This design was run with modified .lib files in place of the original ASAP7 PDK's. Gate delays, capacitances and power were changed (see the excerpt below), so these are not the results of the original ASAP7. The PDK's .lef, .gds and wire RC files are unchanged.

==> src/rtl/lm_encoder.sv <==
// LED-manager encoder: collects LED pattern requests from N_SRC producers and
// an error channel, arbitrates (error first, then round-robin) and paces FIFO pushes.

module lm_src_slot #(
    parameter int WIDTH = 8
) (
    input  logic             clk,
    input  logic             rst_n,
    input  logic             valid,
    input  logic [WIDTH-1:0] data,
    input  logic             grant,
    output logic             pend,
    output logic [WIDTH-1:0] word
);
    // grant only fires while pend is set, so it can never collide with an accept
    always_ff @(posedge clk or negedge rst_n) begin
        if (!rst_n) begin
            pend <= 1'b0;
            word <= '0;
        end else if (grant) begin
            pend <= 1'b0;
        end else if (valid && !pend) begin
            pend <= 1'b1;
            word <= data;
        end
    end
endmodule

module lm_encoder #(
    parameter int WIDTH       = 8,
    parameter int N_SRC       = 4,
    parameter int HOLD_CYCLES = 2,
    parameter int CNT_W       = 16
) (
    input  logic                   clk,
    input  logic                   rst_n,
    input  logic [N_SRC-1:0]       src_valid,
    input  logic [N_SRC*WIDTH-1:0] src_data,
    output logic [N_SRC-1:0]       src_ready,
    input  logic                   err_valid,
    input  logic [WIDTH-1:0]       err_code,
    input  logic                   fifo_full,
    output logic                   wr_en,
    output logic [WIDTH-1:0]       wr_data,
    output logic                   err_overrun,
    output logic                   busy
);
    localparam int PTR_W = (N_SRC > 1) ? $clog2(N_SRC) : 1;

    typedef enum logic [1:0] {IDLE, WRITE, HOLD} state_t;

    state_t                        state, state_nxt;
    logic [CNT_W-1:0]              cnt, cnt_nxt;
    logic [PTR_W-1:0]              rr_ptr, rr_nxt;
    logic [N_SRC-1:0]              pend, grant;
    logic [N_SRC-1:0][WIDTH-1:0]   word;
    logic                          err_pend, err_grant;
    logic [WIDTH-1:0]              err_buf;
    logic                          wr_en_nxt;
    logic [WIDTH-1:0]              wr_data_nxt;
    logic                          rr_hit;
    logic [PTR_W-1:0]              rr_sel;
    logic [PTR_W:0]                rr_sum;

    for (genvar i = 0; i < N_SRC; i++) begin : g_slot
        lm_src_slot #(.WIDTH(WIDTH)) u_slot (
            .clk   (clk),
            .rst_n (rst_n),
            .valid (src_valid[i]),
            .data  (src_data[i*WIDTH +: WIDTH]),
            .grant (grant[i]),
            .pend  (pend[i]),
            .word  (word[i])
        );
    end

    assign src_ready = ~pend;
    assign busy      = (state != IDLE) | (|pend) | err_pend;

    // Search from rr_ptr upward with wrap; walking j downward lets the closest hit win.
    always_comb begin
        rr_hit = 1'b0;
        rr_sel = rr_ptr;
        rr_sum = '0;
        for (int j = N_SRC - 1; j >= 0; j--) begin
            rr_sum = {1'b0, rr_ptr} + (PTR_W+1)'(j);
            if (rr_sum >= (PTR_W+1)'(N_SRC))
                rr_sum = rr_sum - (PTR_W+1)'(N_SRC);
            if (pend[rr_sum[PTR_W-1:0]]) begin
                rr_hit = 1'b1;
                rr_sel = rr_sum[PTR_W-1:0];
            end
        end
    end

    always_comb begin
        state_nxt   = state;
        cnt_nxt     = cnt;
        rr_nxt      = rr_ptr;
        wr_en_nxt   = 1'b0;
        wr_data_nxt = wr_data;
        grant       = '0;
        err_grant   = 1'b0;
        case (state)
            IDLE: begin
                if (!fifo_full && (err_pend || rr_hit)) begin
                    state_nxt = WRITE;
                    wr_en_nxt = 1'b1;
                    if (err_pend) begin
                        err_grant   = 1'b1;
                        wr_data_nxt = err_buf;
                    end else begin
                        grant[rr_sel] = 1'b1;
                        wr_data_nxt   = word[rr_sel];
                        rr_nxt        = (rr_sel == PTR_W'(N_SRC - 1)) ? '0 : rr_sel + 1'b1;
                    end
                end
            end
            WRITE: begin
                state_nxt = HOLD;
                cnt_nxt   = CNT_W'(HOLD_CYCLES);
            end
            HOLD: begin
                if (cnt == '0) state_nxt = IDLE;
                else           cnt_nxt   = cnt - 1'b1;
            end
            default: state_nxt = IDLE;
        endcase
    end

    always_ff @(posedge clk or negedge rst_n) begin
        if (!rst_n) begin
            state   <= IDLE;
            cnt     <= '0;
            rr_ptr  <= '0;
            wr_en   <= 1'b0;
            wr_data <= '0;
        end else begin
            state   <= state_nxt;
            cnt     <= cnt_nxt;
            rr_ptr  <= rr_nxt;
            wr_en   <= wr_en_nxt;
            wr_data <= wr_data_nxt;
        end
    end

    // A new error on the edge that grants the old one is a hand-off, not an overrun.
    always_ff @(posedge clk or negedge rst_n) begin
        if (!rst_n) begin
            err_pend    <= 1'b0;
            err_buf     <= '0;
            err_overrun <= 1'b0;
        end else if (err_valid) begin
            err_pend <= 1'b1;
            err_buf  <= err_code;
            if (err_pend && !err_grant) err_overrun <= 1'b1;
        end else if (err_grant) begin
            err_pend <= 1'b0;
        end
    end
endmodule

==> config.mk <==
export PLATFORM = asap7
export DESIGN_NAME = lm_encoder
export DESIGN_NICKNAME = d
export VERILOG_FILES = /design/src/rtl/lm_encoder.sv
export SDC_FILE = /design/constraint.sdc
export NUM_CORES = 1
export LEC_CHECK = 0
export ABC_AREA = 1
export BUFFER_PORTS_ARGS = -buffer_cell BUFx2_ASAP7_75t_R
export CORE_MARGIN = 3
export CORE_UTILIZATION = 38
export CORNER = WC
export DETAILED_ROUTE_END_ITERATION = 8
export GPL_TIMING_DRIVEN = 0
export PLACE_DENSITY_LB_ADDON = 0.15
export SLEW_MARGIN = 20
export SYNTH_ARGS = -nofsm -noshare
export SYNTH_HDL_FRONTEND = slang
export SYNTH_SLANG_ARGS = --single-unit
export WC_NLDM_LIB_FILES = /design/modified/asap7sc7p5t_AO_RVT_SS_nldm_211120.lib /design/modified/asap7sc7p5t_INVBUF_RVT_SS_nldm_220122.lib /design/modified/asap7sc7p5t_OA_RVT_SS_nldm_211120.lib /design/modified/asap7sc7p5t_SIMPLE_RVT_SS_nldm_211120.lib /design/modified/asap7sc7p5t_SEQ_RVT_SS_nldm_220123.lib
==> constraint.sdc <==
# times in ps, capacitances in fF
create_clock -name clk -period 793 [get_ports clk]
set_input_delay 118.95 -clock clk [delete_from_list [all_inputs] [get_ports clk]]
set_output_delay 118.95 -clock clk [all_outputs]
set_load 5 [all_outputs]
==> asap7_excerpts/config.mk <==
# From asap7/config.mk (excerpt)
# A value set with ?= is a default, which the design's own settings replace.
export DONT_USE_CELLS          = *x1p*_ASAP7* *xp*_ASAP7*
export DONT_USE_CELLS          += SDF* ICG*
export MIN_ROUTING_LAYER       ?= M2
export MIN_CLK_ROUTING_LAYER   ?= M4
export MAX_ROUTING_LAYER       ?= M7
==> asap7_excerpts/tech.lef <==
# From asap7/lef/asap7_tech_1x_201209.lef (excerpt)
LAYER M2
  TYPE ROUTING ;
  DIRECTION HORIZONTAL ;
  WIDTH 0.018 ;
  PITCH 0.045 0.036 ;
END M2
LAYER M3
  TYPE ROUTING ;
  DIRECTION VERTICAL ;
  PITCH 0.036 ;
  WIDTH 0.018 ;
END M3
LAYER M4
  TYPE ROUTING ;
  DIRECTION HORIZONTAL ;
  PITCH 0.048 ;
  WIDTH 0.024 ;
END M4
LAYER M5
  TYPE ROUTING ;
  DIRECTION VERTICAL ;
  PITCH 0.048 ;
  WIDTH 0.024 ;
END M5
LAYER M6
  TYPE ROUTING ;
  DIRECTION HORIZONTAL ;
  PITCH 0.064 ;
  WIDTH 0.032 ;
END M6
LAYER M7
  TYPE ROUTING ;
  DIRECTION VERTICAL ;
  PITCH 0.064 ;
  WIDTH 0.032 ;
  TYPE ROUTING ;
  DIRECTION VERTICAL ;
END M7
# From asap7/lef/asap7sc7p5t_28_R_1x_220121a.lef (excerpt)
SITE asap7sc7p5t
  CLASS CORE ;
  SIZE 0.054 BY 0.270 ;
END asap7sc7p5t
==> asap7_excerpts/setRC.tcl <==
# From asap7/setRC.tcl (excerpt)
# Resistance in kohm and capacitance in fF, per um of wire. Final timing uses extracted values instead.
set_layer_rc -layer M2 -resistance 4.62311E-02 -capacitance 1.84542E-01
set_layer_rc -layer M3 -resistance 3.63251E-02 -capacitance 1.53955E-01
set_layer_rc -layer M4 -resistance 2.03083E-02 -capacitance 1.89434E-01
set_layer_rc -layer M5 -resistance 1.93005E-02 -capacitance 1.71593E-01
set_layer_rc -layer M6 -resistance 1.18619E-02 -capacitance 1.76146E-01
set_layer_rc -layer M7 -resistance 1.25311E-02 -capacitance 1.47030E-01
set_wire_rc -signal -resistance 3.23151E-02 -capacitance 1.73323E-01
set_wire_rc -clock -resistance 5.13971E-02 -capacitance 1.44549E-01
==> asap7_excerpts/modified/cells.lib <==
/* modified .lib: these are not the original PDK's values */
/* Excerpt of the modified library that the flow read. It holds, for a selection of cell families,
   the type with the most total area after synthesis of the first run. It also covers part of the
   worst setup path after layout of the first run. Delay tables are given for some arcs of that
   path, cut to the rows and columns near its slews and loads. The other tables are samples, cut to
   their first index points. Units and nominal conditions, the same in each file, are given once.
   Other cells, attributes and tables are omitted. */
/* /design/modified/asap7sc7p5t_AO_RVT_SS_nldm_211120.lib (modified) */
library (asap7sc7p5t_AO_RVT_SS_nldm_211120) {
  delay_model : table_lookup;
  capacitive_load_unit (1,ff);
  leakage_power_unit : "1pW";
  time_unit : "1ps";
  voltage_unit : "1V";
  nom_voltage : 0.63;
  lu_table_template (delay_template_7x7_x1) {
    variable_1 : input_net_transition;
    variable_2 : total_output_net_capacitance;
  }
  cell (AO21x1_ASAP7_75t_R) {
    area : 0.08748;
    leakage_power () {
      value : 909.475;
    }
    pin (Y) {
      direction : output;
      function : "(A1 * A2) + (B)";
      max_capacitance : 46.08;
    }
    pin (A1) {
      direction : input;
      capacitance : 0.535086;
      rise_capacitance : 0.535086;
      fall_capacitance : 0.527342;
    }
    pin (A2) {
      direction : input;
      capacitance : 0.549382;
      rise_capacitance : 0.549135;
      fall_capacitance : 0.549382;
    }
    pin (B) {
      direction : input;
      capacitance : 0.550307;
      rise_capacitance : 0.546355;
      fall_capacitance : 0.550307;
    }
  }
  cell (AOI21x1_ASAP7_75t_R) {
    area : 0.11664;
    pin (Y) {
      direction : output;
      function : "(!A1 * !B) + (!A2 * !B)";
      max_capacitance : 23.04;
      timing () {
        related_pin : "A2";
        timing_sense : negative_unate;
        timing_type : combinational;
        cell_rise (delay_template_7x7_x1) {
          index_1 ("20, 40, 80");
          index_2 ("0.72, 1.44, 2.88, 5.76, 11.52, 23.04");
          values ( \
            "22.2101, 27.6638, 38.5638, 60.1222, 103.107, 189.107", \
            "26.9537, 33.2727, 44.5079, 66.0761, 109.199, 195.01", \
            "33.3733, 41.2515, 54.8051, 78.2492, 121.311, 206.662" \
          );
        }
      }
    }
    pin (A1) {
      direction : input;
      capacitance : 1.07063;
      rise_capacitance : 1.06164;
      fall_capacitance : 1.07063;
    }
    pin (A2) {
      direction : input;
      capacitance : 0.920766;
      rise_capacitance : 0.920766;
      fall_capacitance : 0.918427;
    }
    pin (B) {
      direction : input;
      capacitance : 1.109;
      rise_capacitance : 1.109;
      fall_capacitance : 1.10681;
    }
  }
}
/* /design/modified/asap7sc7p5t_INVBUF_RVT_SS_nldm_220122.lib (modified) */
library (asap7sc7p5t_INVBUF_RVT_SS_nldm_211120) {
  lu_table_template (delay_template_7x7_x1) {
    variable_1 : input_net_transition;
    variable_2 : total_output_net_capacitance;
  }
  cell (BUFx2_ASAP7_75t_R) {
    area : 0.0729;
    leakage_power () {
      value : 1452.14;
    }
    pin (Y) {
      direction : output;
      function : "A";
      max_capacitance : 92.16;
    }
    pin (A) {
      direction : input;
      capacitance : 0.572345;
      rise_capacitance : 0.572345;
      fall_capacitance : 0.572204;
    }
  }
  cell (BUFx6f_ASAP7_75t_R) {
    area : 0.1458;
    pin (Y) {
      direction : output;
      function : "A";
      max_capacitance : 184.32;
      timing () {
        related_pin : "A";
        timing_sense : positive_unate;
        timing_type : combinational;
        cell_rise (delay_template_7x7_x1) {
          index_1 ("80, 160, 320");
          index_2 ("5.76, 11.52, 23.04");
          values ( \
            "65.1638, 74.8988, 92.9949", \
            "84.2037, 94.2338, 112.387", \
            "109.854, 120.646, 139.022" \
          );
        }
      }
    }
    pin (A) {
      direction : input;
      capacitance : 1.26474;
      rise_capacitance : 1.26474;
      fall_capacitance : 1.26336;
    }
  }
  cell (INVx1_ASAP7_75t_R) {
    area : 0.04374;
    leakage_power () {
      value : 311.15;
    }
    pin (Y) {
      direction : output;
      function : "!A";
      max_capacitance : 46.08;
    }
    pin (A) {
      direction : input;
      capacitance : 0.532465;
      rise_capacitance : 0.532465;
      fall_capacitance : 0.531863;
    }
  }
  cell (INVx2_ASAP7_75t_R) {
    area : 0.05832;
    pin (Y) {
      direction : output;
      function : "!A";
      max_capacitance : 92.16;
      timing () {
        related_pin : "A";
        timing_sense : negative_unate;
        timing_type : combinational;
        cell_rise (delay_template_7x7_x1) {
          index_1 ("80, 160");
          index_2 ("2.88, 5.76, 11.52, 23.04");
          values ( \
            "36.9418, 52.0494, 74.1323, 113.029", \
            "48.8861, 69.9119, 101.026, 145.66" \
          );
        }
      }
    }
    pin (A) {
      direction : input;
      capacitance : 1.02061;
      rise_capacitance : 1.02061;
      fall_capacitance : 1.01904;
    }
  }
}
/* /design/modified/asap7sc7p5t_OA_RVT_SS_nldm_211120.lib (modified) */
library (asap7sc7p5t_OA_RVT_SS_nldm_211120) {
  lu_table_template (delay_template_7x7_x1) {
    variable_1 : input_net_transition;
    variable_2 : total_output_net_capacitance;
  }
  power_lut_template (power_template_7x7_x1) {
    variable_1 : input_transition_time;
    variable_2 : total_output_net_capacitance;
  }
  cell (OAI21x1_ASAP7_75t_R) {
    area : 0.11664;
    leakage_power () {
      value : 801.868;
    }
    pin (Y) {
      direction : output;
      function : "(!A1 * !A2) + (!B)";
      max_capacitance : 46.08;
      timing () {
        related_pin : "A1";
        timing_sense : negative_unate;
        timing_type : combinational;
        cell_rise (delay_template_7x7_x1) {
          index_1 ("20, 40");
          index_2 ("0.72, 1.44, 2.88");
          values ( \
            "25.2174, 31.2362, 43.2229", \
            "32.1103, 39.2541, 51.1116" \
          );
        }
      }
      internal_power () {
        related_pin : "B";
        when : "(!A1 * A2)";
        rise_power (power_template_7x7_x1) {
          index_1 ("5, 10, 20");
          index_2 ("0.72, 1.44");
          values ( \
            "0.278535, 0.28202", \
            "0.273584, 0.277062", \
            "0.266907, 0.271592" \
          );
        }
      }
    }
    pin (A1) {
      direction : input;
      capacitance : 0.884286;
      rise_capacitance : 0.884286;
      fall_capacitance : 0.875893;
    }
    pin (A2) {
      direction : input;
      capacitance : 0.751956;
      rise_capacitance : 0.751956;
      fall_capacitance : 0.750349;
    }
    pin (B) {
      direction : input;
      capacitance : 1.0041;
      rise_capacitance : 1.00331;
      fall_capacitance : 1.0041;
    }
  }
}
/* /design/modified/asap7sc7p5t_SIMPLE_RVT_SS_nldm_211120.lib (modified) */
library (asap7sc7p5t_SIMPLE_RVT_SS_nldm_211120) {
  lu_table_template (delay_template_7x7_x1) {
    variable_1 : input_net_transition;
    variable_2 : total_output_net_capacitance;
  }
  power_lut_template (power_template_7x7_x1) {
    variable_1 : input_transition_time;
    variable_2 : total_output_net_capacitance;
  }
  cell (AND2x2_ASAP7_75t_R) {
    area : 0.08748;
    pin (Y) {
      direction : output;
      function : "(A * B)";
      max_capacitance : 92.16;
      timing () {
        related_pin : "B";
        timing_sense : positive_unate;
        timing_type : combinational;
        cell_rise (delay_template_7x7_x1) {
          index_1 ("40, 80");
          index_2 ("1.44, 2.88, 5.76");
          values ( \
            "32.8898, 37.6302, 46.0244", \
            "40.6296, 45.51, 54.0653" \
          );
        }
      }
    }
    pin (A) {
      direction : input;
      capacitance : 0.434071;
      rise_capacitance : 0.434071;
      fall_capacitance : 0.424039;
    }
    pin (B) {
      direction : input;
      capacitance : 0.475676;
      rise_capacitance : 0.475191;
      fall_capacitance : 0.475676;
    }
  }
  cell (AND3x1_ASAP7_75t_R) {
    area : 0.08748;
    leakage_power () {
      value : 648.354;
    }
    pin (Y) {
      direction : output;
      function : "(A * B * C)";
      max_capacitance : 46.08;
    }
    pin (A) {
      direction : input;
      capacitance : 0.532208;
      rise_capacitance : 0.530635;
      fall_capacitance : 0.532208;
    }
    pin (B) {
      direction : input;
      capacitance : 0.495799;
      rise_capacitance : 0.495799;
      fall_capacitance : 0.486924;
    }
    pin (C) {
      direction : input;
      capacitance : 0.495033;
      rise_capacitance : 0.495033;
      fall_capacitance : 0.484443;
    }
  }
  cell (NAND2x1_ASAP7_75t_R) {
    area : 0.08748;
    leakage_power () {
      value : 377.363;
    }
    pin (Y) {
      direction : output;
      function : "(!A) + (!B)";
      max_capacitance : 46.08;
      timing () {
        related_pin : "A";
        timing_sense : negative_unate;
        timing_type : combinational;
        cell_rise (delay_template_7x7_x1) {
          index_1 ("5, 10, 20");
          index_2 ("0.72, 1.44, 2.88");
          values ( \
            "15.0962, 19.883, 29.2549", \
            "16.7544, 21.5823, 30.9931", \
            "20.3222, 25.1208, 34.5319" \
          );
        }
      }
    }
    pin (A) {
      direction : input;
      capacitance : 1.07288;
      rise_capacitance : 1.07288;
      fall_capacitance : 1.03521;
    }
    pin (B) {
      direction : input;
      capacitance : 1.07236;
      rise_capacitance : 1.07225;
      fall_capacitance : 1.07236;
    }
  }
  cell (NOR2x1_ASAP7_75t_R) {
    area : 0.08748;
    leakage_power () {
      value : 906.195;
    }
    pin (Y) {
      direction : output;
      function : "(!A * !B)";
      max_capacitance : 46.08;
      timing () {
        related_pin : "B";
        timing_sense : negative_unate;
        timing_type : combinational;
        cell_fall (delay_template_7x7_x1) {
          index_1 ("40, 80, 160");
          index_2 ("1.44, 2.88");
          values ( \
            "23.7376, 31.2153", \
            "32.403, 42.6648", \
            "44.558, 59.0187" \
          );
        }
      }
      internal_power () {
        related_pin : "B";
        rise_power (power_template_7x7_x1) {
          index_1 ("5, 10, 20");
          index_2 ("0.72, 1.44");
          values ( \
            "0.325895, 0.330638", \
            "0.317157, 0.322846", \
            "0.310108, 0.314736" \
          );
        }
      }
    }
    pin (A) {
      direction : input;
      capacitance : 1.10004;
      rise_capacitance : 1.06832;
      fall_capacitance : 1.10004;
    }
    pin (B) {
      direction : input;
      capacitance : 1.11812;
      rise_capacitance : 1.11812;
      fall_capacitance : 1.1161;
    }
  }
  cell (OR3x1_ASAP7_75t_R) {
    area : 0.08748;
    leakage_power () {
      value : 588.853;
    }
    pin (Y) {
      direction : output;
      function : "(A) + (B) + (C)";
      max_capacitance : 46.08;
      timing () {
        related_pin : "A";
        timing_sense : positive_unate;
        timing_type : combinational;
        cell_rise (delay_template_7x7_x1) {
          index_1 ("5, 10");
          index_2 ("0.72, 1.44");
          values ( \
            "18.0958, 22.68", \
            "19.7362, 24.3431" \
          );
        }
      }
    }
    pin (A) {
      direction : input;
      capacitance : 0.499753;
      rise_capacitance : 0.499753;
      fall_capacitance : 0.499079;
    }
    pin (B) {
      direction : input;
      capacitance : 0.464922;
      rise_capacitance : 0.458921;
      fall_capacitance : 0.464922;
    }
    pin (C) {
      direction : input;
      capacitance : 0.465396;
      rise_capacitance : 0.457266;
      fall_capacitance : 0.465396;
    }
  }
  cell (TIEHIx1_ASAP7_75t_R) {
    area : 0.04374;
    leakage_power () {
      value : 0.654542;
    }
    pin (H) {
      direction : output;
      function : "1";
    }
  }
  cell (XNOR2x2_ASAP7_75t_R) {
    area : 0.16038;
    leakage_power () {
      value : 1935.18;
    }
    pin (Y) {
      direction : output;
      function : "(A * B) + (!A * !B)";
      max_capacitance : 92.16;
      timing () {
        related_pin : "A";
        timing_sense : positive_unate;
        timing_type : combinational;
        when : "B";
        cell_rise (delay_template_7x7_x1) {
          index_1 ("5, 10, 20");
          index_2 ("1.44, 2.88, 5.76");
          values ( \
            "26.103, 30.9203, 39.2438", \
            "27.1863, 32.0053, 40.3296", \
            "29.3214, 34.1315, 42.4584" \
          );
        }
      }
    }
    pin (A) {
      direction : input;
      capacitance : 1.1548;
      rise_capacitance : 1.15376;
      fall_capacitance : 1.1548;
    }
    pin (B) {
      direction : input;
      capacitance : 1.09925;
      rise_capacitance : 1.09925;
      fall_capacitance : 0.990269;
    }
  }
}
/* /design/modified/asap7sc7p5t_SEQ_RVT_SS_nldm_220123.lib (modified) */
library (asap7sc7p5t_SEQ_RVT_SS_nldm_220123) {
  lu_table_template (delay_template_7x7) {
    variable_1 : input_net_transition;
    variable_2 : total_output_net_capacitance;
  }
  power_lut_template (passive_power_template_7x1) {
    variable_1 : input_transition_time;
  }
  cell (DFFASRHQNx1_ASAP7_75t_R) {
    area : 0.37908;
    leakage_power () {
      value : 3043.34;
    }
    pin (QN) {
      direction : output;
      function : "IQN";
      max_capacitance : 46.08;
      timing () {
        related_pin : "CLK";
        timing_sense : non_unate;
        timing_type : rising_edge;
        cell_fall (delay_template_7x7) {
          index_1 ("40, 80");
          index_2 ("2.88, 5.76");
          values ( \
            "147.761, 173.835", \
            "161.798, 187.899" \
          );
        }
      }
    }
    pin (CLK) {
      direction : input;
      capacitance : 0.516439;
      rise_capacitance : 0.516439;
      fall_capacitance : 0.515741;
      internal_power () {
        when : "(!D * !RESETN * !SETN * !QN)";
        rise_power (passive_power_template_7x1) {
          index_1 ("5, 10");
          values ( \
            "0.26958, 0.267584" \
          );
        }
      }
    }
    pin (D) {
      direction : input;
      capacitance : 0.628095;
      rise_capacitance : 0.628095;
      fall_capacitance : 0.620815;
    }
    pin (RESETN) {
      direction : input;
      capacitance : 0.83779;
      rise_capacitance : 0.83779;
      fall_capacitance : 0.834269;
    }
    pin (SETN) {
      direction : input;
      capacitance : 1.22143;
      rise_capacitance : 1.22143;
      fall_capacitance : 1.22082;
    }
    ff (IQN,IQNN) {
      clear : "!SETN";
      clocked_on : "CLK";
      next_state : "!D";
      preset : "!RESETN";
    }
  }
}
(results with the modified .lib)
======== The excerpt's cells in the synthesized netlist of the first run ========
instances and area
  cell                           number  total area (µm²)
  DFFASRHQNx1                    75      28.431
  OAI21x1                        62      7.232
  NOR2x1                         53      4.636
  AO21x1                         52      4.549
  AND3x1                         36      3.149
  INVx1                          46      2.012
  NAND2x1                        22      1.925
  AOI21x1                        11      1.283
  XNOR2x2                        8       1.283
  AND2x2                         12      1.050
  BUFx2                          10      0.729
  BUFx6f                         5       0.729
  OR3x1                          3       0.262
  INVx2                          1       0.058
  TIEHIx1                        1       0.044
  types not in the excerpt (14)  30      4.097
  all cells                      427     61.469

======== Worst setup path after layout of the first run, arc by arc ========
With extracted wires. A load is pins plus wire; the timer also models wire resistance, so a delay can differ from the table's value at that load.
launch
  path kind ............................... reg-to-reg
  launch clock arrival .................... 142.4 ps
arcs
  cell         timing arc  edges         input wire delay (ps)  slew at the input (ps)  load (fF)  cell delay (ps)  output arrival (ps)
  DFFASRHQNx1  CLK -> QN   rise -> fall  0.0                    56.2                    3.62       160.0            302.4
  INVx2        A -> Y      fall -> rise  0.1                    86.9                    7.78       60.8             363.4
  NOR2x1       B -> Y      rise -> fall  1.7                    81.3                    1.75       34.8             399.9
  OAI21x1      A1 -> Y     fall -> rise  0.1                    35.2                    1.79       40.2             440.2
  AND2x2       B -> Y      rise -> rise  0.2                    52.3                    1.03       33.9             474.2
  OAI21x1      B -> Y      rise -> fall  0.1                    13.9                    3.46       34.0             508.2
  AOI21x1      A2 -> Y     fall -> rise  0.6                    52.5                    8.79       91.8             600.6
  BUFx6f       A -> Y      rise -> rise  1.8                    167.9                   10.22      92.6             695.1
  OAI21x1      A1 -> Y     rise -> fall  1.8                    51.2                    1.05       27.6             724.5
  AOI21x1      A2 -> Y     fall -> rise  0.1                    30.0                    1.65       32.1             756.6
  NOR2x1       B -> Y      rise -> fall  0.2                    56.9                    1.65       28.5             785.4
  OAI21x1      A2 -> Y     fall -> rise  0.3                    28.7                    0.68       26.3             812.0
end of the path
  data arrival time ....................... 812.1 ps
  data required time ...................... 892.0 ps
  slack ................................... 79.9 ps

(results with the modified .lib)
==> results of run 1 <==
==> state kept, by name, summed over array words and instances (netlist names) <==
name	flops
state	2
g_slot.u_slot.word	32
cnt	16
g_slot.u_slot.pend	4
rr_ptr	2
wr_en	1
err_pend	1
err_overrun	1
wr_data	8
err_buf	8
==> synth_stat cells, types with 3 or more instances <==
master,number
DFFASRHQNx1,75
OAI21x1,62
NOR2x1,53
AO21x1,52
INVx1,46
AND3x1,36
NAND2x1,22
AND2x2,12
AOI21x1,11
BUFx2,10
OA22x2,9
XNOR2x2,8
BUFx6f,5
AND4x1,3
BUFx3,3
OR3x1,3
==> per-layer routing <==
metal / global-route usage, % / vias to the layer above / part of all wire [%]
M1: - / 1683 / -
M2: 10.3 / 2367 / 41
M3: 8.03 / 174 / 43
M4: 2.49 / 39 / 11
M5: 2.07 / 0 / 5.5
M6: 0 / 0 / 0
M7: 0 / - / 0
==> cell usage in the layout (no fill, tap or decap) <==
master       instances
OA22x2               9
OR3x1                3
AO21x1              52
BUFx8                1
XNOR2x1              1
BUFx12f              1
AND4x2               1
BUFx4f               2
OA21x2               2
XOR2x2               2
AOI211x1             1
AND4x1               3
XNOR2x2              8
AND3x1              36
BUFx4                9
DFFASRHQNx1         75
AOI21x1             11
NOR2x1              53
INVx2                3
OR5x1                1
TIEHIx1             75
XOR2x1               1
BUFx24               1
NOR2x2               2
BUFx16f              1
AND2x2              12
INVx3                4
BUFx6f               5
BUFx2               96
NAND2x1             22
INVx5                1
OAI22x1              1
BUFx3                3
INVx1               46
OAI21x1             62
==> cell families (layout without fill, tap and decap cells) <==
| family | after synthesis | count (layout) | synth area share (%) |
|---|---|---|---|
| AND/OR/NAND/NOR | 133 | 133 | 19.3 |
| AO/OA/AOI/OAI | 138 | 138 | 24.2 |
| flip-flops | 75 | 75 | 46.3 |
| buffers and inverters | 68 | 173 | 6.97 |
| XOR/XNOR | 12 | 12 | 3.18 |
| other | 1 | 75 | 0.0712 |
==> per-stage QoR <==
step           instances  hold slack, ps  power, mW  worst slack (ps)
6_report             698            8.53      0.683              79.9
5_1_grt              698           0.205      0.708              49.3
4_1_cts              684          0.0636      0.684              13.8
3_5_place_dp         656             106      0.616              92.0
3_3_place_gp         654             106      0.611              95.9
2_1_floorplan        501            83.1      0.557               132
==> worst paths after layout <==
check / startpoint / endpoint / slack [ps] / cells after the start
worst max-delay path: rr_ptr[0] / wr_data[7] / 80 / 11
worst min-delay path: err_code[7] / err_buf[7] / 9 / 2
worst max register to register: rr_ptr[0] / wr_data[7] / 80 / 11
worst min register to register: err_overrun / err_overrun / 102 / 1
max in group asynchronous: rst_n / g_slot[3].u_slot.word[6] / 611 / 4
min in group asynchronous: rst_n / cnt[9] / 40 / 3
==> area by class of cell <==
class | count | area share (%)
Timing Repair Buffer | 89 | 9.47
Clock buffer | 9 | 1.21
Tie cell | 75 | 4.32
Sequential cell | 75 | 37.4
Clock inverter | 7 | 0.671
Multi-Input combinational cell | 283 | 37.8
Buffer | 21 | 2.92
Inverter | 47 | 2.72
Tap cell | 92 | 3.53
==> where the power goes <==
group,internal [mW],total (mW),switching (mW)
clock network,0.0335,0.0682,0.0346
logic,0.224,0.419,0.195
registers,0.168,0.196,0.0281
==> repair_timing <==
item | in CTS | in global routing
hold endpoints to repair | 29 | 24
setup buffers | 0 | 2
gates resized for setup | 0 | 0
setup endpoints to repair | 0 | 1
hold buffers | 12 | 12
==> reports/metrics.cfg, run 1 <==
[run_status]
outcome=finished, final reports clean

[timing]
final_hold_viol_count=0
rsz0062_at_grt=no
setup_viol_count_final=0
fin_crit_ps=713
clock.fmax_ghz=1.40
skew_ps=10.3
slew_headroom_pct=43.5
finalSetupTns_ps=0
slew_viol_final=0
worst_pin_slew_ps=181
finalCritPeriodShare_pct=89.9

[final_layout]
fin_nets=649
seq_area_um2=28.4
fill_cells=857
area_growth_syn_to_layout_pct=23.7
antennaDiodeCount=0
postLayoutCellArea_um2=76.0
drive_above_1_share_pct=26.9
fin_util_pct=48.2
multiInputGateArea_um2=28.7

[drt]
m4_wirelength_um=141
wl_per_cell_um=1.89
via_per_inst=6.11
ant_nets=0
m3_length_um=564
drt-initial-drc-count=83
drc_errors=0
wl_m2_um=540
dr.pass1.iters=3
vias=4263
wirelength_um=1320

[worst_setup_path]
crit_path_end_kind=register
cp.required_ps=892
cp_max_fo=10
startpoint_type=register
crit_arrival_ps=812
path_class=register to register
worstPathCellList=INVx2, NOR2x1, OAI21x1, AND2x2, OAI21x1, AOI21x1, BUFx6f, OAI21x1, AOI21x1, NOR2x1, OAI21x1
crit_family=compound AO/OA/AOI/OAI gates
worstPathBufferInverterCount=2
crit_path_frequent_cell=OAI21x1
cpPeakStageDelay_ps=160
slowest_stage=DFFASRHQNx1

[global_route]
gr-total-overflow=0
grt_usage_pct=4.63
grt_max_degree=34
grt_pass1_vias=3916
grt_pass1_wl_um=2050

[power]
peakVddDrop_mv=2.46
p_per_area_nw_per_um2=8980
leakage_nw=448

[job]
cap_violations=0

[clock_network]
clk_latency_ps=143
numCtsBuffers=9
cts_tree=built
cts_max_path_buffers=2
path_clk_slew_ps=56
clockRootBuffer=BUFx4
htree_levels=3
cts.sinks=75

[synthesis]
synth_area_leader_cell=DFFASRHQNx1
synth-seq-area-share_pct=46.3
synth-seq-cells=75
async_flop_share_pct=100
yosys-top-cells-area=DFFASRHQNx1 46%, OAI21x1 12%, NOR2x1 7.5%
syn_inst=427
postSynthAreaPerCell_um2=0.144
syn_area_um2=61.5
yosysUniqueCellTypes=29
synth_warnings=1
synth_top_area_share_pct=46.3
synth-main-ff-cell=DFFASRHQNx1

[floorplan]
die_h_um=18.7
die_x_um=18.7
start_util_pct=39.0
num_rows=46
die_area_um2=350
io-pin-count=63
core_area_um2=158

[hold_path]
min_path_type=input pin to register

[place]
io_buffers=61
routabilityCongestion=0.542
hpwl_um=1050
place_area_um2=72.7

Power figures use the tool's default switching activity.
==> run 2, diff against run 1 <==
--- a/config.mk
+++ b/config.mk
@@ -5,7 +5,7 @@
 export SDC_FILE = /design/constraint.sdc
 export NUM_CORES = 1
 export LEC_CHECK = 0
-export ABC_AREA = 1
+export ABC_AREA = 0
 export BUFFER_PORTS_ARGS = -buffer_cell BUFx2_ASAP7_75t_R
 export CORE_MARGIN = 3
 export CORE_UTILIZATION = 38
(results with the modified .lib)
==> run 2 against run 1 <==
- wire length down 0.68%
- synthesized cell count down 14%
- cell count down 6.6%
- flip-flop and latch count unchanged
- sequential share of layout area up 1.5 points
- die area down 4.7%
- synthesized area down 6.8%
- clock skew up 0.41 ps
- worst hold slack better by 4.1 ps
- critical path depth down 7
- fmax up 2.5%
- critical endpoint is now busy
==> reports/metrics.cfg, run 2 <==
[worst_setup_path]
slowest_stage=DFFASRHQNx1  ; unchanged
crit_path_end_kind=output pin  ; was register
crit_path_frequent_cell=BUFx2  ; was OAI21x1
startpoint_type=register  ; unchanged
crit_family=flip-flops  ; was compound AO/OA/AOI/OAI gates
worstPathCellList=BUFx2, AND2x2, NAND2x1, BUFx2  ; was INVx2, NOR2x1, OAI21x1, AND2x2, OAI21x1, AOI21x1, BUFx6f, OAI21x1, AOI21x1, NOR2x1, OAI21x1
cpPeakStageDelay_ps=189  ; was 160 ps
path_class=register to output pin  ; was register to register
cp_max_fo=10  ; unchanged
worstPathBufferInverterCount=2  ; unchanged
cp.required_ps=674  ; was 892 ps
crit_arrival_ps=577  ; was 812 ps

[clock_network]
clk_latency_ps=145  ; was 143 ps
htree_levels=3  ; unchanged
cts_tree=built  ; unchanged
numCtsBuffers=9  ; unchanged
cts_hold_buf=12  ; unchanged
clockRootBuffer=BUFx4  ; unchanged
postCtsSetupRepairBufs=0  ; unchanged
path_clk_slew_ps=56  ; about the same
cts.sinks=75  ; unchanged
cts_max_path_buffers=2  ; unchanged
cts_resized=0  ; unchanged

[drt]
m3_length_um=545  ; was 564 um
wl_per_cell_um=2.01  ; was 1.89 um
vias=4165  ; was 4263
via_per_inst=6.39  ; was 6.11
drc_errors=0  ; unchanged
ant_nets=0  ; unchanged
drt-initial-drc-count=98  ; was 83
dr.pass1.iters=4  ; was 3
wl_m2_um=529  ; was 540 um
wirelength_um=1310  ; was 1320 um
m4_wirelength_um=171  ; was 141 um

[synthesis]
yosysMostFrequentCell=DFFASRHQNx1  ; unchanged
synth-main-ff-cell=DFFASRHQNx1  ; unchanged
syn_inst=368  ; was 427
synth_top_area_share_pct=49.6  ; was 46.3%
yosys-top-cells-area=DFFASRHQNx1 50%, NAND2x1 7.6%, AOI211x1 6.1%  ; was DFFASRHQNx1 46%, OAI21x1 12%, NOR2x1 7.5%
synth_warnings=1  ; unchanged
synth-seq-area-share_pct=49.6  ; was 46.3%
synth_area_leader_cell=DFFASRHQNx1  ; unchanged
synth-seq-cells=75  ; unchanged
synth_commonest_cells=75 x DFFASRHQNx1, 50 x NAND2x1, 33 x OA21x2  ; was 75 x DFFASRHQNx1, 62 x OAI21x1, 53 x NOR2x1
syn_area_um2=57.3  ; was 61.5 um^2
async_flop_share_pct=100  ; unchanged
postSynthAreaPerCell_um2=0.156  ; was 0.144 um^2
yosysUniqueCellTypes=36  ; was 29

[floorplan]
die_x_um=18.3  ; was 18.7 um
die_area_um2=334  ; was 350 um^2
num_rows=44  ; was 46
io-pin-count=63  ; unchanged
core_area_um2=145  ; was 158 um^2
die_h_um=18.3  ; was 18.7 um
start_util_pct=39.5  ; was 39.0%

[final_layout]
postLayoutCellArea_um2=73.1  ; was 76.0 um^2
area_growth_syn_to_layout_pct=27.7  ; was 23.7%
top_register=g_slot.u_slot.word  ; unchanged
drive_above_1_share_pct=36.2  ; was 26.9%
final_cell_mix=119 x BUFx2, 75 x DFFASRHQNx1, 75 x TIEHIx1  ; was 96 x BUFx2, 75 x DFFASRHQNx1, 75 x TIEHIx1
fin_nets=607  ; was 649
layout.cells.non_filler=652  ; was 698
largest_reg_flops=32  ; unchanged
antennaDiodeCount=0  ; unchanged
top_regs=g_slot.u_slot.word (32), cnt (16)  ; unchanged
fin_util_pct=50.5  ; was 48.2%
final_common_cell=BUFx2  ; unchanged

[job]
cap_violations=0  ; unchanged

[global_route]
gr-total-overflow=0  ; unchanged
grt_pass1_vias=3792  ; was 3916
grt_max_degree=31  ; was 34
grt_pass1_wl_um=2030  ; was 2050 um
grt_usage_pct=4.77  ; was 4.63%

[power]
power_mw=0.493  ; was 0.683 mW
peakVddDrop_mv=1.61  ; was 2.46 mV
leakage_nw=425  ; was 448 nW
p_per_area_nw_per_um2=6740  ; was 8980 nW/um^2

[timing]
clock.fmax_ghz=1.44  ; was 1.40 GHz
layout_setup_ws_ps=97.5  ; was 79.9 ps
slew_headroom_pct=50.1  ; was 43.5%
slew_viol_final=0  ; unchanged
fin_crit_ps=696  ; was 713 ps
worst_pin_slew_ps=160  ; was 181 ps
holdWs_ps=12.7  ; was 8.53 ps
rsz0062_at_grt=no  ; unchanged
skew_ps=10.7  ; was 10.3 ps
finalCritPeriodShare_pct=87.7  ; was 89.9%
finalSetupTns_ps=0  ; unchanged
final_hold_viol_count=0  ; unchanged
setup_viol_count_final=0  ; unchanged

[place]
place_area_um2=68.3  ; was 72.7 um^2
dp_cells=593  ; was 656
routabilityCongestion=0.549  ; was 0.542
post-place-ws_ps=224  ; was 92.0 ps
io_buffers=61  ; unchanged
hpwl_um=1010  ; was 1050 um

[hold_path]
min_path_type=input pin to register  ; unchanged

[run_status]
outcome=finished, final reports clean  ; unchanged

run 2: cell count changes after synthesis, sizes merged, moves of 8 or more:
cell,change
OAI21,-61
NOR2,-40
AO21,-32
OA21,+31
NAND2,+29
AOI211,+19
INV,-19
OR3,+10
AND3,-8
AOI21,-8
run 2: where the power goes:
group | total, mW | internal (mW) | switching [mW]
Clock | 0.0710 | 0.0348 | 0.0361
Sequential | 0.195 | 0.164 | 0.0308
Combinational | 0.227 | 0.128 | 0.0984
run 2: worst paths after layout:
path | start | to | slack [ps] | depth (start not counted)
worst max-delay path | state[1] | busy | 97 | 4
worst min-delay path | src_data[13] | g_slot[1].u_slot.word[5] | 13 | 2
worst max register to register | g_slot[3].u_slot.pend | g_slot[0].u_slot.pend | 208 | 6
worst min register to register | cnt[15] | cnt[15] | 115 | 2
max in group asynchronous | rst_n | g_slot[1].u_slot.word[7] | 624 | 4
min in group asynchronous | rst_n | err_buf[1] | 39 | 3
run 2: cell families after synthesis:
logic type | count (synthesis) | synth area share [%]
simple gates | 140 | 23.3
compound gates | 100 | 21.2
flops | 75 | 49.6
buf+inv | 50 | 5.17
xor+xnor | 2 | 0.586
other cells | 1 | 0.0764
run 2: layout make-up:
type	instances	area (um^2)
Fill cell	784	71.8
Sequential cell	75	28.4
Multi-Input combinational cell	242	25.8
Timing Repair Buffer	106	8.33
Tie cell	75	3.28
Tap cell	88	2.57
Buffer	22	1.72
Inverter	28	1.24
Clock buffer	9	0.919
Clock inverter	7	0.831
run 2: metal layers:
metal,track usage (%),up-vias,share of wire [%]
M5,2.25,0,4.8
M7,0,-,0
M4,2.91,41,13
M3,7.68,212,42
M6,0,0,0
M2,10.8,2324,40
M1,-,1588,-
run 2: worst register-to-register path, stage delays in order, from the launching register on:
cell,delay [ps]
DFFASRHQNx1,182
OA211x2,123
AOI21x1,65
NAND2x1,36
BUFx4f,72
INVx2,28
OA22x2,47
==> run 3, diff against run 2 <==
--- a/config.mk
+++ b/config.mk
@@ -8,7 +8,7 @@
 export ABC_AREA = 0
 export BUFFER_PORTS_ARGS = -buffer_cell BUFx2_ASAP7_75t_R
 export CORE_MARGIN = 3
-export CORE_UTILIZATION = 38
+export CORE_UTILIZATION = 55
 export CORNER = WC
 export DETAILED_ROUTE_END_ITERATION = 8
 export GPL_TIMING_DRIVEN = 0
==> constraint.sdc (replaced) <==
# times in ps, capacitances in fF
create_clock -name clk -period 660 [get_ports clk]
set_input_delay 99 -clock clk [delete_from_list [all_inputs] [get_ports clk]]
set_output_delay 99 -clock clk [all_outputs]
set_load 5 [all_outputs]
(results with the modified .lib)
==> run 3 against run 2 <==
- clock power about the same
- register-to-register slack got worse by 140 ps
- via count increased by 6.3%
- die area decreased by 21%
- power increased by 19%
- non-clock buffer count increased by 40
- cell count increased by 3.7%
- count of clock-buffer cells in the layout unchanged
- clock skew increased by 7.7 ps
- core utilization increased by 26 points
- sequential share of layout area decreased by 1.3 points
- largest cell class unchanged
==> reports/metrics.cfg, run 3 (synthesis gave the netlist of run 2 again) <==
[clock_network]
cts_resized=0  ; unchanged
cts_max_path_buffers=2  ; unchanged
htree_levels=3  ; unchanged
path_clk_slew_ps=99  ; was 56 ps
clk_latency_ps=157  ; was 145 ps
numCtsBuffers=9  ; unchanged
cts.sinks=75  ; unchanged
cts_tree=built  ; unchanged
clockRootBuffer=BUFx2  ; was BUFx4

[global_route]
grt_pass1_wl_um=1960  ; was 2030 um
grt_usage_pct=5.73  ; was 4.77%
gr-total-overflow=0  ; unchanged
grt_pass1_vias=3915  ; was 3792
grt_max_degree=39  ; was 31

[power]
p_per_area_nw_per_um2=7760  ; was 6740 nW/um^2
power_mw=0.587  ; was 0.493 mW
leakage_nw=450  ; was 425 nW
peakVddDrop_mv=3.27  ; was 1.61 mV

[floorplan]
die_area_um2=263  ; was 334 um^2
num_rows=36  ; was 44
die_h_um=16.2  ; was 18.3 um
die_x_um=16.2  ; was 18.3 um
core_area_um2=98.7  ; was 145 um^2
start_util_pct=58.0  ; was 39.5%
io-pin-count=63  ; unchanged

[final_layout]
area_growth_syn_to_layout_pct=32.0  ; was 27.7%
largest_reg_flops=32  ; unchanged
antennaDiodeCount=0  ; unchanged
fin_nets=647  ; was 607
postLayoutCellArea_um2=75.6  ; was 73.1 um^2
top_regs=g_slot.u_slot.word (32), cnt (16)  ; unchanged
final_cell_mix=168 x BUFx2, 75 x DFFASRHQNx1, 75 x TIEHIx1  ; was 119 x BUFx2, 75 x DFFASRHQNx1, 75 x TIEHIx1
drive_above_1_share_pct=40.4  ; was 36.2%
top_register=g_slot.u_slot.word  ; unchanged
final_common_cell=BUFx2  ; unchanged
fin_util_pct=76.6  ; was 50.5%
layout.cells.non_filler=676  ; was 652

[worst_setup_path]
cpPeakStageDelay_ps=166  ; was 189 ps
crit_arrival_ps=530  ; was 577 ps
crit_family=flip-flops  ; unchanged
crit_path_end_kind=output pin  ; unchanged
startpoint_type=register  ; unchanged
slowest_stage=DFFASRHQNx1  ; unchanged
path_class=register to output pin  ; unchanged
cp_max_fo=10  ; unchanged
worstPathCellList=BUFx3, AND2x2, NAND2x1, BUFx2  ; was BUFx2, AND2x2, NAND2x1, BUFx2
cp.required_ps=561  ; was 674 ps
worstPathBufferInverterCount=2  ; unchanged

[run_status]
outcome=finished, final reports clean  ; unchanged

[place]
dp_cells=577  ; was 593
post-place-ws_ps=89.3  ; was 224 ps
place_area_um2=67.9  ; was 68.3 um^2
routabilityCongestion=0.561  ; was 0.549
io_buffers=61  ; unchanged
hpwl_um=976  ; was 1010 um

[drt]
wirelength_um=1340  ; was 1310 um
ant_nets=0  ; unchanged
drc_errors=0  ; unchanged
drt-initial-drc-count=152  ; was 98
via_per_inst=6.55  ; was 6.39
vias=4428  ; was 4165
dr.pass1.iters=4  ; unchanged
wl_per_cell_um=1.97  ; was 2.01 um

[job]
cap_violations=0  ; unchanged

[timing]
slew_viol_final=0  ; unchanged
setup_viol_count_final=0  ; unchanged
rsz0062_at_grt=no  ; unchanged
layout_setup_ws_ps=31.2  ; was 97.5 ps
holdWs_ps=9.48  ; was 12.7 ps
fin_crit_ps=629
worst_pin_slew_ps=181  ; was 160 ps
finalSetupTns_ps=0  ; unchanged
final_hold_viol_count=0  ; unchanged
finalCritPeriodShare_pct=95.3
clock.fmax_ghz=1.59
slew_headroom_pct=43.5  ; was 50.1%
skew_ps=18.4  ; was 10.7 ps

[hold_path]
min_path_type=input pin to register  ; unchanged

-- run 3: cell types whose count changed in the layout (fill, tap and decap cells not counted), sizes merged --
cell,delta
CKINVDC,+1
BUF,+40
INV,-1
-- run 3: worst register-to-register path, stage by stage (launching register included) --
cell and delay (ps):
DFFASRHQNx1 189, OA211x2 120, AOI21x1 65, NAND2x1 37
BUFx4f 73, INVx2 31, OA22x2 48
-- run 3: worst paths after layout --
check	startpoint	end	slack, ps	cells after the start
setup / recovery	state[0]	busy	31	4
min in group asynchronous	rst_n	g_slot[3].u_slot.word[6]	33	4
hold / removal	src_data[18]	g_slot[2].u_slot.word[2]	9	3
setup reg to reg	g_slot[3].u_slot.pend	g_slot[0].u_slot.pend	64	6
hold reg to reg	cnt[15]	cnt[15]	117	2
max in group asynchronous	rst_n	err_buf[0]	509	4
-- run 3: final cells by class --
cell class | instances | area [um^2]
sequential | 75 | 28.4
inverter | 28 | 1.24
fill | 454 | 23.1
buffer | 22 | 1.72
timing repair buffer | 146 | 11.3
multi-input combinational | 242 | 25.8
tie | 75 | 3.28
tap | 72 | 2.10
clock buffer | 9 | 0.656
clock inverter | 7 | 1.04
-- run 3: where the power goes --
part / internal, mW / leakage (nW) / total (mW) / switching (mW)
registers: 0.198 / 144 / 0.234 / 0.0359
logic: 0.159 / 295 / 0.283 / 0.123
clock network: 0.0273 / 10.8 / 0.0707 / 0.0434
total: 0.384 / 450 / 0.587 / 0.202
-- run 3: what timing repair did --
action / CTS / global route
setup endpoints to repair: 1 / 0
setup buffers: 1 / 0
hold buffers: 50 / 32
endpoints found under the hold margin: 82 / 32
-- run 3: per-layer routing --
layer	up-vias	GRT usage, %	wire [um]
M1	1668	-	-
M2	2405	12.3	466
M3	324	10.6	612
M4	31	3.36	201
M5	0	1.87	55
M6	0	0	0
M7	-	0	0
